$ cat src/rtl/crack_scheduler.sv
// Purpose : keyspace scheduler; latches the ciphertext, deals chunk indices to idle
//           search engines round-robin, reports the first hit or keyspace exhaustion.
// Latency : data_valid -> first eng_start 2 edges; eng_found -> rdy 1 edge; last eng_done -> rdy 1 edge.
// Backpressure: none; an engine is only started while its busy bit is clear, one start per cycle.
// Ports   : clk/rst (sync, active low); start, data_valid/data from the reader;
//           eng_start/eng_base/eng_data/eng_abort to the engines; eng_done/eng_found/eng_key
//           back from them; rdy/found/result job status. All outputs are registered.
module crack_scheduler #(
   parameter int N_ENG      = 4,
   parameter int CIDX_W     = 8,
   parameter int NUM_CHUNKS = 256,
   parameter int KEY_W      = 128
) (
   input  logic                   clk,
   input  logic                   rst,
   input  logic                   start,
   input  logic                   data_valid,
   input  logic [63:0]            data,
   output logic [N_ENG-1:0]       eng_start,
   output logic [CIDX_W-1:0]      eng_base,
   output logic [63:0]            eng_data,
   output logic                   eng_abort,
   input  logic [N_ENG-1:0]       eng_done,
   input  logic [N_ENG-1:0]       eng_found,
   input  logic [N_ENG*KEY_W-1:0] eng_key,
   output logic                   rdy,
   output logic                   found,
   output logic [KEY_W-1:0]       result
);

   localparam int RR_W = (N_ENG > 1) ? $clog2(N_ENG) : 1;
   // One extra bit so the counter can sit at NUM_CHUNKS without wrapping.
   localparam logic [CIDX_W:0] CNT_MAX = (CIDX_W+1)'(NUM_CHUNKS);

   typedef enum logic [2:0] {S_IDLE, S_WAIT_DATA, S_RUN, S_DONE, S_FAIL} state_t;

   state_t              state_q, state_d;
   logic [N_ENG-1:0]    busy_q, busy_d;
   logic [CIDX_W:0]     cnt_q, cnt_d;
   logic [RR_W-1:0]     rr_q, rr_d;
   logic [N_ENG-1:0]    eng_start_q, eng_start_d;
   logic [CIDX_W-1:0]   eng_base_q, eng_base_d;
   logic [63:0]         eng_data_q, eng_data_d;
   logic                eng_abort_q, eng_abort_d;
   logic                rdy_q, rdy_d;
   logic                found_q, found_d;
   logic [KEY_W-1:0]    result_q, result_d;

   logic [N_ENG-1:0]    hit;
   logic [RR_W-1:0]     win_idx;
   logic                pick_ok;
   logic [RR_W-1:0]     pick_idx;

   // Hits only count from engines we actually started.
   assign hit = eng_found & busy_q;

   always_comb begin
      win_idx = '0;
      for (int i = N_ENG-1; i >= 0; i--) begin
         if (hit[i]) win_idx = RR_W'(i);
      end
   end

   // Candidates come from busy_q, so an engine released this cycle waits one cycle.
   always_comb begin
      pick_ok  = 1'b0;
      pick_idx = '0;
      for (int i = 0; i < N_ENG; i++) begin
         if (!pick_ok && !busy_q[(int'(rr_q) + i) % N_ENG]) begin
            pick_ok  = 1'b1;
            pick_idx = RR_W'((int'(rr_q) + i) % N_ENG);
         end
      end
   end

   always_comb begin
      state_d     = state_q;
      busy_d      = busy_q;
      cnt_d       = cnt_q;
      rr_d        = rr_q;
      eng_start_d = '0;
      eng_base_d  = eng_base_q;
      eng_data_d  = eng_data_q;
      eng_abort_d = 1'b0;
      rdy_d       = rdy_q;
      found_d     = found_q;
      result_d    = result_q;
      case (state_q)
         S_IDLE: begin
            if (start) state_d = S_WAIT_DATA;
         end
         S_WAIT_DATA: begin
            if (data_valid) begin
               eng_data_d = data;
               cnt_d      = '0;
               rr_d       = '0;
               busy_d     = '0;
               state_d    = S_RUN;
            end
         end
         S_RUN: begin
            if (|hit) begin
               result_d    = eng_key[int'(win_idx)*KEY_W +: KEY_W];
               found_d     = 1'b1;
               rdy_d       = 1'b1;
               eng_abort_d = 1'b1;
               busy_d      = '0;
               state_d     = S_DONE;
            end else begin
               busy_d = busy_q & ~eng_done;
               if (cnt_q < CNT_MAX && pick_ok) begin
                  eng_start_d[pick_idx] = 1'b1;
                  eng_base_d            = cnt_q[CIDX_W-1:0];
                  busy_d[pick_idx]      = 1'b1;
                  cnt_d                 = cnt_q + (CIDX_W+1)'(1);
                  rr_d                  = RR_W'((int'(pick_idx) + 1) % N_ENG);
               end
               if (cnt_d == CNT_MAX && busy_d == '0) begin
                  rdy_d    = 1'b1;
                  found_d  = 1'b0;
                  result_d = '0;
                  state_d  = S_FAIL;
               end
            end
         end
         S_DONE, S_FAIL: begin
            if (start) begin
               rdy_d    = 1'b0;
               found_d  = 1'b0;
               result_d = '0;
               state_d  = S_WAIT_DATA;
            end
         end
         default: state_d = S_IDLE;
      endcase
   end

   always_ff @(posedge clk) begin
      if (!rst) begin
         state_q     <= S_IDLE;
         busy_q      <= '0;
         cnt_q       <= '0;
         rr_q        <= '0;
         eng_start_q <= '0;
         eng_base_q  <= '0;
         eng_data_q  <= '0;
         eng_abort_q <= 1'b0;
         rdy_q       <= 1'b0;
         found_q     <= 1'b0;
         result_q    <= '0;
      end else begin
         state_q     <= state_d;
         busy_q      <= busy_d;
         cnt_q       <= cnt_d;
         rr_q        <= rr_d;
         eng_start_q <= eng_start_d;
         eng_base_q  <= eng_base_d;
         eng_data_q  <= eng_data_d;
         eng_abort_q <= eng_abort_d;
         rdy_q       <= rdy_d;
         found_q     <= found_d;
         result_q    <= result_d;
      end
   end

   assign eng_start = eng_start_q;
   assign eng_base  = eng_base_q;
   assign eng_data  = eng_data_q;
   assign eng_abort = eng_abort_q;
   assign rdy       = rdy_q;
   assign found     = found_q;
   assign result    = result_q;

endmodule

$ cat config.mk
export PLATFORM = ihp-sg13g2
export DESIGN_NAME = crack_scheduler
export DESIGN_NICKNAME = d
export VERILOG_FILES = /design/src/rtl/crack_scheduler.sv
export SDC_FILE = /design/constraint.sdc
export NUM_CORES = 1
export LEC_CHECK = 0
export ABC_AREA = 0
export BUFFER_PORTS_ARGS = -buffer_cell sg13g2_buf_4
export CAP_MARGIN = 40
export CORE_AREA = 17 17 258 357
export DETAILED_ROUTE_END_ITERATION = 7
export DIE_AREA = 0 0 275 374
export PLACE_DENSITY = 0.56
export SYNTH_ARGS = -nofsm -noshare
export SYNTH_HDL_FRONTEND = slang
export SYNTH_SLANG_ARGS = --single-unit
$ cat constraint.sdc
create_clock -name clk -period 3.7 [get_ports clk]
set_input_delay 0 -clock clk [delete_from_list [all_inputs] [get_ports clk]]
set_output_delay 0 -clock clk [all_outputs]
set_load 0.05 [all_outputs]
==> key figures, run 1 <==
Status
  • Status: completed

Power and ir drop
  • Leakage: 2980 nW
  • PD cells: 208 nW/um^2
  • Peak VDD IR: 7.51 mV

Clock network
  • Clock slew seen by the registers of the worst setup and hold paths: 0.02 ns
  • Htree depth: 3
  • CTS max path bufs: 3
  • CTS Sinks: 225
  • Clock Latency Late Sink: 0.26 ns
  • CTS tree: built
  • TritonCTS buffer count: 38
  • Clk root buf: buf_16

Timing
  • Relative slew slack: 0.774
  • Least-Margin Pin Slew: 0.568 ns
  • Clock skew after layout: 0.00673 ns
  • Tmin final: 2.58 ns
  • Fmax achieved: 388 MHz
  • Max-fanout violation count: 0
  • Endpoints failing hold: 0
  • Final Cycle Share: 0.696
  • Final slew viol count: 0
  • Setup repair after global routing missed its margin: no
  • Final setup TNS: 0 ns
  • Hold slack: 0.0447 ns
  • Final setup vio count: 0

Critical path
  • Setup crit end kind: flip-flop
  • Most used cell, CP: buf_1
  • Crit path cell chain: buf_1, nand4_1, nand3_1, a21oi_1, or4_1, a221oi_1, a21o_2, buf_1, buf_1, buf_1, o21ai_1
  • Critical path fanouts, max: 8
  • Worst path bufs/invs: 4
  • CP Data Required Time: 3.83 ns
  • Worst Setup Start Kind: flip-flop
  • CP delay by family, top: compound AO/OA/AOI/OAI gates
  • Crit-path slowest cell: a221oi_1
  • Setup CP Type: reg2reg
  • Critical path data arrival time: 2.71 ns
  • Largest stage delay on the critical path: 0.38 ns

GRT
  • Grt ovf: 0
  • GRT Total Usage: 0.120
  • First-pass GRT wire length: 130 mm
  • Largest net degree at the start of global routing: 9
  • Vias in the first global route: 14200
  • Antenna violations before repair: 0

Logic synthesis
  • Synth area leaders: dfrbpq_1, mux4_1, nand2_1
  • Cells after Synth: 1244
  • Yosys warns: 1
  • Avg Synthesized Cell Area: 18.7 sq um
  • Top-count cell post-synth: nand2_1
  • Most frequent cells after synthesis: nand2_1, dfrbpq_1, o21ai_1
  • Top cell type's share of synthesized area: 0.473
  • Yosys top cell by area: dfrbpq_1
  • Sequential element share of the synthesized area: 0.473
  • Mapped Area: 23300 sq um
  • Synth unique cells: 32
  • Flip-flop and latch count after synthesis: 225
  • Top FF cell, synth: dfrbpq_1

Cells and area
  • Fin util: 0.483
  • Area Overhead vs Synth: 67.8%
  • Final nets: 2973
  • Layout Cells excl Fill: 2388
  • Share of post-route cells with drive strength above 1: 0.352
  • Final instance area: 39100 sq um
  • Antenna diode count: 0

Placement
  • Dpl cells: 2277
  • Placed cell area: 36100 sq um
  • PortBufs: 794
  • Gpl congestion: 0.700
  • HPWL Detailed: 84.0 mm

Die
  • TAP cells: 0
  • Die area: 103000 sq um
  • Starting density of the core: 0.288
  • Vert. Die Dim: 374 um
  • Top Ports: 795
  • Site Rows: 89
  • Die X: 275 um
  • Core box area: 80900 sq um

Min path
  • Worst min-delay path category: in2reg

Route
  • DR DRC count: 0
  • Via/cell ratio: 5.35
  • Avg WL per Cell: 39.8 um
  • Initial DRT Pass Iterations: 5
  • Post-DRT Antenna Nets: 0
  • Initial drt markers: 656
  • WL final: 95.0 mm
  • Vias: 12800

Flow run
  • Max-Cap Viols: 0
==> cells in the final DEF (no fill, tap or decap), drive strengths merged, types with 9 or more instances in the layout <==
master	n
tiehi	225
and2	12
nand2	285
buf	960
o21ai	151
dfrbpq	225
nor2	26
dlygate4sd3	68
nand3	9
mux4	126
inv	146
a21oi	99
==> tightest hold or removal path, cell delays in order <==
cell	delay, ns
buf_4	0.07
o21ai_1	0.07
a22oi_1	0.08
nor2_1	0.04
==> through the flow <==
stage          worst slack [ns]  power, mW
3_3_place_gp               1.20       5.64
2_1_floorplan              2.04       4.94
6_report                   1.12       8.13
4_1_cts                    1.10       8.15
5_1_grt                   0.807       8.40
3_5_place_dp               1.11       5.66
==> worst paths after layout <==
| check | start | endpoint | slack, ns | depth (start not counted) |
|---|---|---|---|---|
| hold reg to reg | rdy | rdy | 0.29 | 2 |
| hold / removal | eng_done[1] | busy_q[1] | 0.04 | 4 |
| setup / recovery | busy_q[3] | result[103] | 1.12 | 11 |
| setup reg to reg | busy_q[3] | result[103] | 1.12 | 11 |
==> power by group <==
part / switching [mW] / total [mW] / internal (mW)
Sequential: 0.0874 / 3.68 / 3.59
Combinational: 1.09 / 2.01 / 0.918
Clock: 0.786 / 2.44 / 1.65
==> state kept, by name, summed over array words and instances, names as in the netlist, 2 cells and up <==
signal / flops
eng_base: 8
cnt_q: 9
eng_start: 4
result: 128
state_q: 3
eng_data: 64
rr_q: 2
busy_q: 4
==> area by class of cell <==
class	instances	area [sq um]
timing repair buffer	986	13500
multi-input combinational	764	10200
clock buffer	42	1910
fill	4568	41800
clock inverter	1	5.44
sequential	225	11000
tie	225	1630
inverter	145	789
==> what timing repair did <==
item                       in CTS  in global routing
gates resized for setup         0                  0
hold buffers                   68                  0
setup endpoints to repair       0                  0
hold endpoints to repair       65                  0
setup buffers                   0                  0
==> kinds of logic (layout without fill, tap and decap cells) <==
logic type                Yosys count  in the layout  share of synthesized area
xor gates and xnor gates            1              1                   0.000623
muxes                             129            129                      0.209
buffers and inverters             254           1174                     0.0892
other                               1            225                   0.000312
and+or+nand+nor                   367            367                      0.121
AOI/OAI and AO/OA                 267            267                      0.107
DFF                               225            225                      0.473
==> per-layer routing <==
layer,GRT usage,vias up,wire length [um],part of all wire
Metal1,-,6634,-,-
Metal2,0.267,5929,44000,0.46
Metal3,0.213,216,48800,0.51
Metal4,0.00398,0,2190,0.023
Metal5,0,-,0,0
(Power assumes the default switching activity.)
==> inputs of run 2 (changes only) <==
--- a/config.mk
+++ b/config.mk
@@ -11,7 +11,7 @@
 export CORE_AREA = 17 17 258 357
 export DETAILED_ROUTE_END_ITERATION = 7
 export DIE_AREA = 0 0 275 374
-export PLACE_DENSITY = 0.56
+export PLACE_DENSITY = 0.59
 export SYNTH_ARGS = -nofsm -noshare
 export SYNTH_HDL_FRONTEND = slang
 export SYNTH_SLANG_ARGS = --single-unit
==> constraint.sdc (replaced) <==
create_clock -name clk -period 2.1 [get_ports clk]
set_input_delay 0 -clock clk [delete_from_list [all_inputs] [get_ports clk]]
set_output_delay 0 -clock clk [all_outputs]
set_load 0.05 [all_outputs]
==> run 2 against run 1 <==
Compared with the run above:
- non-clock buffer count rose by 26
- flip-flop and latch count unchanged
- design area increased by 0.88%
- worst hold slack better by 0.00087 ns
- clock skew down 0.0024 ns
- via count is 0.53% lower
- combinational power increased by 81%
- register-to-register slack worse by 0.95 ns
- die area did not move
- global-route usage fell by 0.22 points
- critical path depth down 1
- largest cell class unchanged
- sequential power grew 76%
==> key figures, run 2 (synthesis gave the netlist of run 1 again) <==
Critical path
  • Worst Setup Start Kind: flip-flop
  • CP Data Required Time: 2.24 ns
  • Critical path data arrival time: 2.06 ns
  • Setup crit end kind: flip-flop
  • Critical path fanouts, max: 8
  • Setup CP Type: reg2reg

Clock network
  • TritonCTS buffer count: 38
  • Post-cts gate resize count: 0
  • CTS max path bufs: 3
  • Clock slew seen by the registers of the worst setup and hold paths: 0.02 ns
  • Clock Latency Late Sink: 0.26 ns
  • Clk root buf: buf_16
  • CTS tree: built
  • Htree depth: 3
  • CTS Sinks: 225

GRT
  • First-pass GRT wire length: 128 mm
  • GRT Total Usage: 0.117
  • Largest net degree at the start of global routing: 9
  • Antenna violations before repair: 1
  • Vias in the first global route: 14200
  • Grt ovf: 0

Power and ir drop
  • Leakage: 2960 nW
  • PD cells: 365 nW/um^2
  • Switching part of the total: 0.241
  • Clock share of power: 0.298
  • Share of power burned in registers: 0.450
  • Int Power: 10.9 mW
  • Combinational power share: 0.252
  • Peak VDD IR: 10.8 mV
  • Switch Pwr: 3.47 mW

Cells and area
  • Share of post-route cells with drive strength above 1: 0.364
  • Most frequent cells in the layout: buf_4, nand2_1, dfrbpq_1, tiehi, o21ai_1
  • Most common cell after layout, fill and taps aside: buf_4
  • Final nets: 2999
  • Area Overhead vs Synth: 69.3%
  • Layout Cells excl Fill: 2415
  • Largest register FFs: 128

Route
  • Via/cell ratio: 5.26
  • Wl on Metal2: 42.5 mm
  • DR DRC count: 0
  • Initial DRT Pass Iterations: 4
  • Avg WL per Cell: 38.7 um
  • Vias: 12700
  • Metal4 WL: 1.66 mm
  • Post-DRT Antenna Nets: 0
  • Initial drt markers: 524
  • Wire length on Metal3: 49.3 mm
  • WL final: 93.6 mm

Placement
  • Dpl cells: 2300
  • Gpl congestion: 0.711
  • HPWL Detailed: 82.6 mm
  • Dpl ws: 0.0995 ns
  • PortBufs: 794

Timing
  • Hold slack: 0.0455 ns
  • Least-Margin Pin Slew: 0.440 ns
  • Setup repair after global routing missed its margin: no
  • Tmin final: 1.92 ns
  • Clock skew after layout: 0.00434 ns
  • Setup WS post-layout: 0.175 ns
  • Final slew viol count: 0
  • Relative slew slack: 0.825
  • Max-fanout violation count: 0
  • Final setup vio count: 0
  • Final setup TNS: 0 ns
  • Final Cycle Share: 0.917
  • Endpoints failing hold: 0
  • Fmax achieved: 520 MHz

Flow run
  • Max-Cap Viols: 0

Die
  • TAP cells: 0
  • Site Rows: 89
  • Die area: 103000 sq um
  • Core box area: 80900 sq um
  • Die X: 275 um
  • Starting density of the core: 0.288
  • Top Ports: 795
  • Vert. Die Dim: 374 um

Min path
  • Worst min-delay path category: in2reg

Status
  • Status: completed
[run 2: metrics by stage]
step | power, mW | util | area [sq um]
after floorplan | 8.70 | - | 24900
after CTS | 14.4 | 0.486 | 39400
final | 14.4 | 0.487 | 39400
after global routing | 14.9 | 0.487 | 39400
after detailed placement | 10.0 | 0.450 | 36400
after global placement | 10.0 | 0.449 | 36400
[run 2: cell type report]
type / instances / area (sq um)
Antenna cell: 1 / 5.44
Clock buffer: 42 / 1910
Clock inverter: 1 / 5.44
Fill cell: 4562 / 41500
Inverter: 145 / 789
Multi-Input combinational cell: 764 / 10200
Sequential cell: 225 / 11000
Tie cell: 225 / 1630
Timing Repair Buffer: 1012 / 13900
[run 2: what timing repair did]
action | CTS | global route
hold endpoints to repair | 66 | 0
hold buffers | 66 | 0
setup buffers | 0 | 5
setup endpoints to repair | 0 | 14
[run 2: worst max-delay path, stage by stage, from the launching register on]
cell and delay (ns):
dfrbpq_1 0.22, and2_1 0.18, and4_1 0.24, a21oi_1 0.10, or4_1 0.18, a221oi_1 0.18
a21o_2 0.21, buf_8 0.11, buf_2 0.12, buf_1 0.17, o21ai_1 0.08
[run 2: final timing paths]
path | start | endpoint | slack [ns] | cells past startpoint
hold reg to reg | result[61] | result[61] | 0.30 | 2
setup reg to reg | cnt_q[0] | result[117] | 0.18 | 10
hold / removal | eng_done[2] | busy_q[2] | 0.05 | 4
setup / recovery | cnt_q[0] | result[117] | 0.18 | 10
[run 2: metal layers]
metal / vias to the layer above / part of all wire / global-route usage
Metal1: 6688 / - / -
Metal2: 5845 / 0.45 / 0.255
Metal3: 172 / 0.53 / 0.216
Metal4: 6 / 0.018 / 0.00242
Metal5: - / 0.0011 / 0
[run 2: power by group through the flow]
stage                     registers, mW  clock network [mW]  logic, mW
after floorplan                    6.97                   0       1.72
after global placement             6.51                   0       3.49
after detailed placement           6.52                   0       3.51
after CTS                          6.48                4.35       3.61
after global routing               6.50                4.51       3.87
final                              6.48                4.30       3.63
==> inputs of run 3 (changes only) <==
--- a/config.mk
+++ b/config.mk
@@ -11,7 +11,8 @@
 export CORE_AREA = 17 17 258 357
 export DETAILED_ROUTE_END_ITERATION = 7
 export DIE_AREA = 0 0 275 374
-export PLACE_DENSITY = 0.59
+export HOLD_SLACK_MARGIN = 0.12
+export PLACE_DENSITY = 0.56
 export SYNTH_ARGS = -nofsm -noshare
 export SYNTH_HDL_FRONTEND = slang
 export SYNTH_SLANG_ARGS = --single-unit
==> constraint.sdc (replaced) <==
create_clock -name clk -period 2.4 [get_ports clk]
set_input_delay 0 -clock clk [delete_from_list [all_inputs] [get_ports clk]]
set_output_delay 0 -clock clk [all_outputs]
set_load 0.05 [all_outputs]
==> run 3 against run 2 <==
Compared with the run above:
- worst setup slack worse by 0.057 ns
- fmax is 16% lower
- sequential share of layout area is 2.3 points lower
- flip-flop and latch count stayed put
==> key figures, run 3 (synthesis gave the netlist of run 1 again) <==
Cells and area
  • Antenna diode count: 0
  • Area Overhead vs Synth: 84.6%
  • Final nets: 3216
  • Layout Cells excl Fill: 2631
  • Share of post-route cells with drive strength above 1: 0.327
  • Most common cell after layout, fill and taps aside: buf_4
  • Largest register FFs: 128
  • Most frequent cells in the layout: buf_4, dlygate4sd3_1, nand2_1, dfrbpq_1, tiehi
  • Final instance area: 43000 sq um

Clock network
  • Post-CTS Repair Setup Buffers: 0
  • Clock Latency Late Sink: 0.26 ns
  • TritonCTS buffer count: 38
  • CTS max path bufs: 3
  • CTS tree: built
  • Clock slew seen by the registers of the worst setup and hold paths: 0.02 ns
  • Htree depth: 3
  • Clk root buf: buf_16
  • CTS Sinks: 225

Timing
  • Least-Margin Pin Slew: 0.528 ns
  • Final slew viol count: 0
  • Final Cycle Share: 0.951
  • Clock skew after layout: 0.00949 ns
  • Final setup TNS: 0 ns
  • Final setup vio count: 0
  • Fmax achieved: 438 MHz
  • Max-fanout violation count: 0
  • Relative slew slack: 0.789
  • Endpoints failing hold: 0
  • Hold slack: 0.148 ns
  • Tmin final: 2.28 ns
  • Setup repair after global routing missed its margin: no

Min path
  • Worst min-delay path category: in2reg

Route
  • Wl on Metal2: 46.3 mm
  • DR DRC count: 0
  • Initial drt markers: 746
  • Vias: 13900
  • Metal4 WL: 2.61 mm
  • Via/cell ratio: 5.28
  • Post-DRT Antenna Nets: 0
  • Wire length on Metal3: 48.8 mm
  • Initial DRT Pass Iterations: 5
  • Avg WL per Cell: 37.2 um
  • Uppermost layer routed: Metal5
  • WL final: 97.8 mm

Die
  • TAP cells: 0
  • Vert. Die Dim: 374 um
  • Die area: 103000 sq um
  • Die X: 275 um
  • Top Ports: 795
  • Core box area: 80900 sq um
  • Starting density of the core: 0.288
  • Site Rows: 89

GRT
  • Largest net degree at the start of global routing: 9
  • Antenna violations before repair: 0
  • GRT Total Usage: 0.123
  • First-pass GRT wire length: 135 mm
  • Vias in the first global route: 15400
  • Grt ovf: 0

Critical path
  • Worst Setup Start Kind: flip-flop
  • CP Data Required Time: 2.53 ns
  • Setup CP Type: reg2reg
  • Critical path fanouts, max: 8
  • Critical path data arrival time: 2.41 ns
  • Setup crit end kind: flip-flop

Power and ir drop
  • Peak VDD IR: 7.48 mV
  • PD cells: 302 nW/um^2
  • Leakage: 2820 nW

Placement
  • Dpl cells: 2295
  • Gpl congestion: 0.708
  • PortBufs: 794
  • HPWL Detailed: 83.9 mm
  • Placed cell area: 36300 sq um

Status
  • Status: completed

Flow run
  • Max-Cap Viols: 0
-- run 3: area by class of cell --
class	instances	area, sq um
tie cells	225	1630
fillers	4320	37900
clock inverters	1	5.44
repair buffers	1229	17400
flip-flops and latches	225	11000
clock buffers	42	1910
inverters	145	789
multi-input cells	764	10200
-- run 3: repair_timing --
action / CTS / global route
resized for setup: 0 / 1
setup endpoints to repair: 0 / 3
endpoints found under the hold margin: 188 / 0
hold buffers: 293 / 0
-- run 3: per-layer routing --
layer   vias to the layer above  global-route usage
Metal4                        2             0.00585
Metal2                     6485               0.279
Metal1                     7130                   -
Metal5                        -                   0
Metal3                      265               0.214
-- run 3: path summary, 6_finish.rpt --
check | slack [ns] | start | endpoint | depth (start not counted)
min | 0.15 | eng_key[337] | result[81] | 4
max reg2reg | 0.12 | busy_q[3] | result[32] | 11
min reg2reg | 0.30 | rdy | rdy | 2
max | 0.12 | busy_q[3] | result[32] | 11
-- run 3: worst max-delay path, cell delays in order, from the launching register on --
cell           delay (ns)
dfrbpq_1             0.19
buf_1                0.17
nand3_1              0.11
a21oi_1              0.20
buf_8                0.15
buf_2                0.17
buf_2                0.22
buf_2                0.18
mux4_1               0.25
dlygate4sd3_1        0.40
nand2_1              0.06
o21ai_1              0.05
-- run 3: power breakdown --
group | switching, mW | total (mW) | internal, mW
Combinational | 1.77 | 3.55 | 1.78
Sequential | 0.135 | 5.67 | 5.53
Clock | 1.20 | 3.74 | 2.55
-- run 3: metrics by stage --
| step | utilization | setup slack [ns] | power [mW] |
|---|---|---|---|
| 2_1_floorplan | - | 0.744 | 7.61 |
| 3_3_place_gp | 0.448 | 0.458 | 8.78 |
| 3_5_place_dp | 0.448 | 0.409 | 8.81 |
| 4_1_cts | 0.531 | 0.112 | 13.0 |
| 5_1_grt | 0.531 | 0.0105 | 13.4 |
| 6_report | 0.531 | 0.119 | 13.0 |
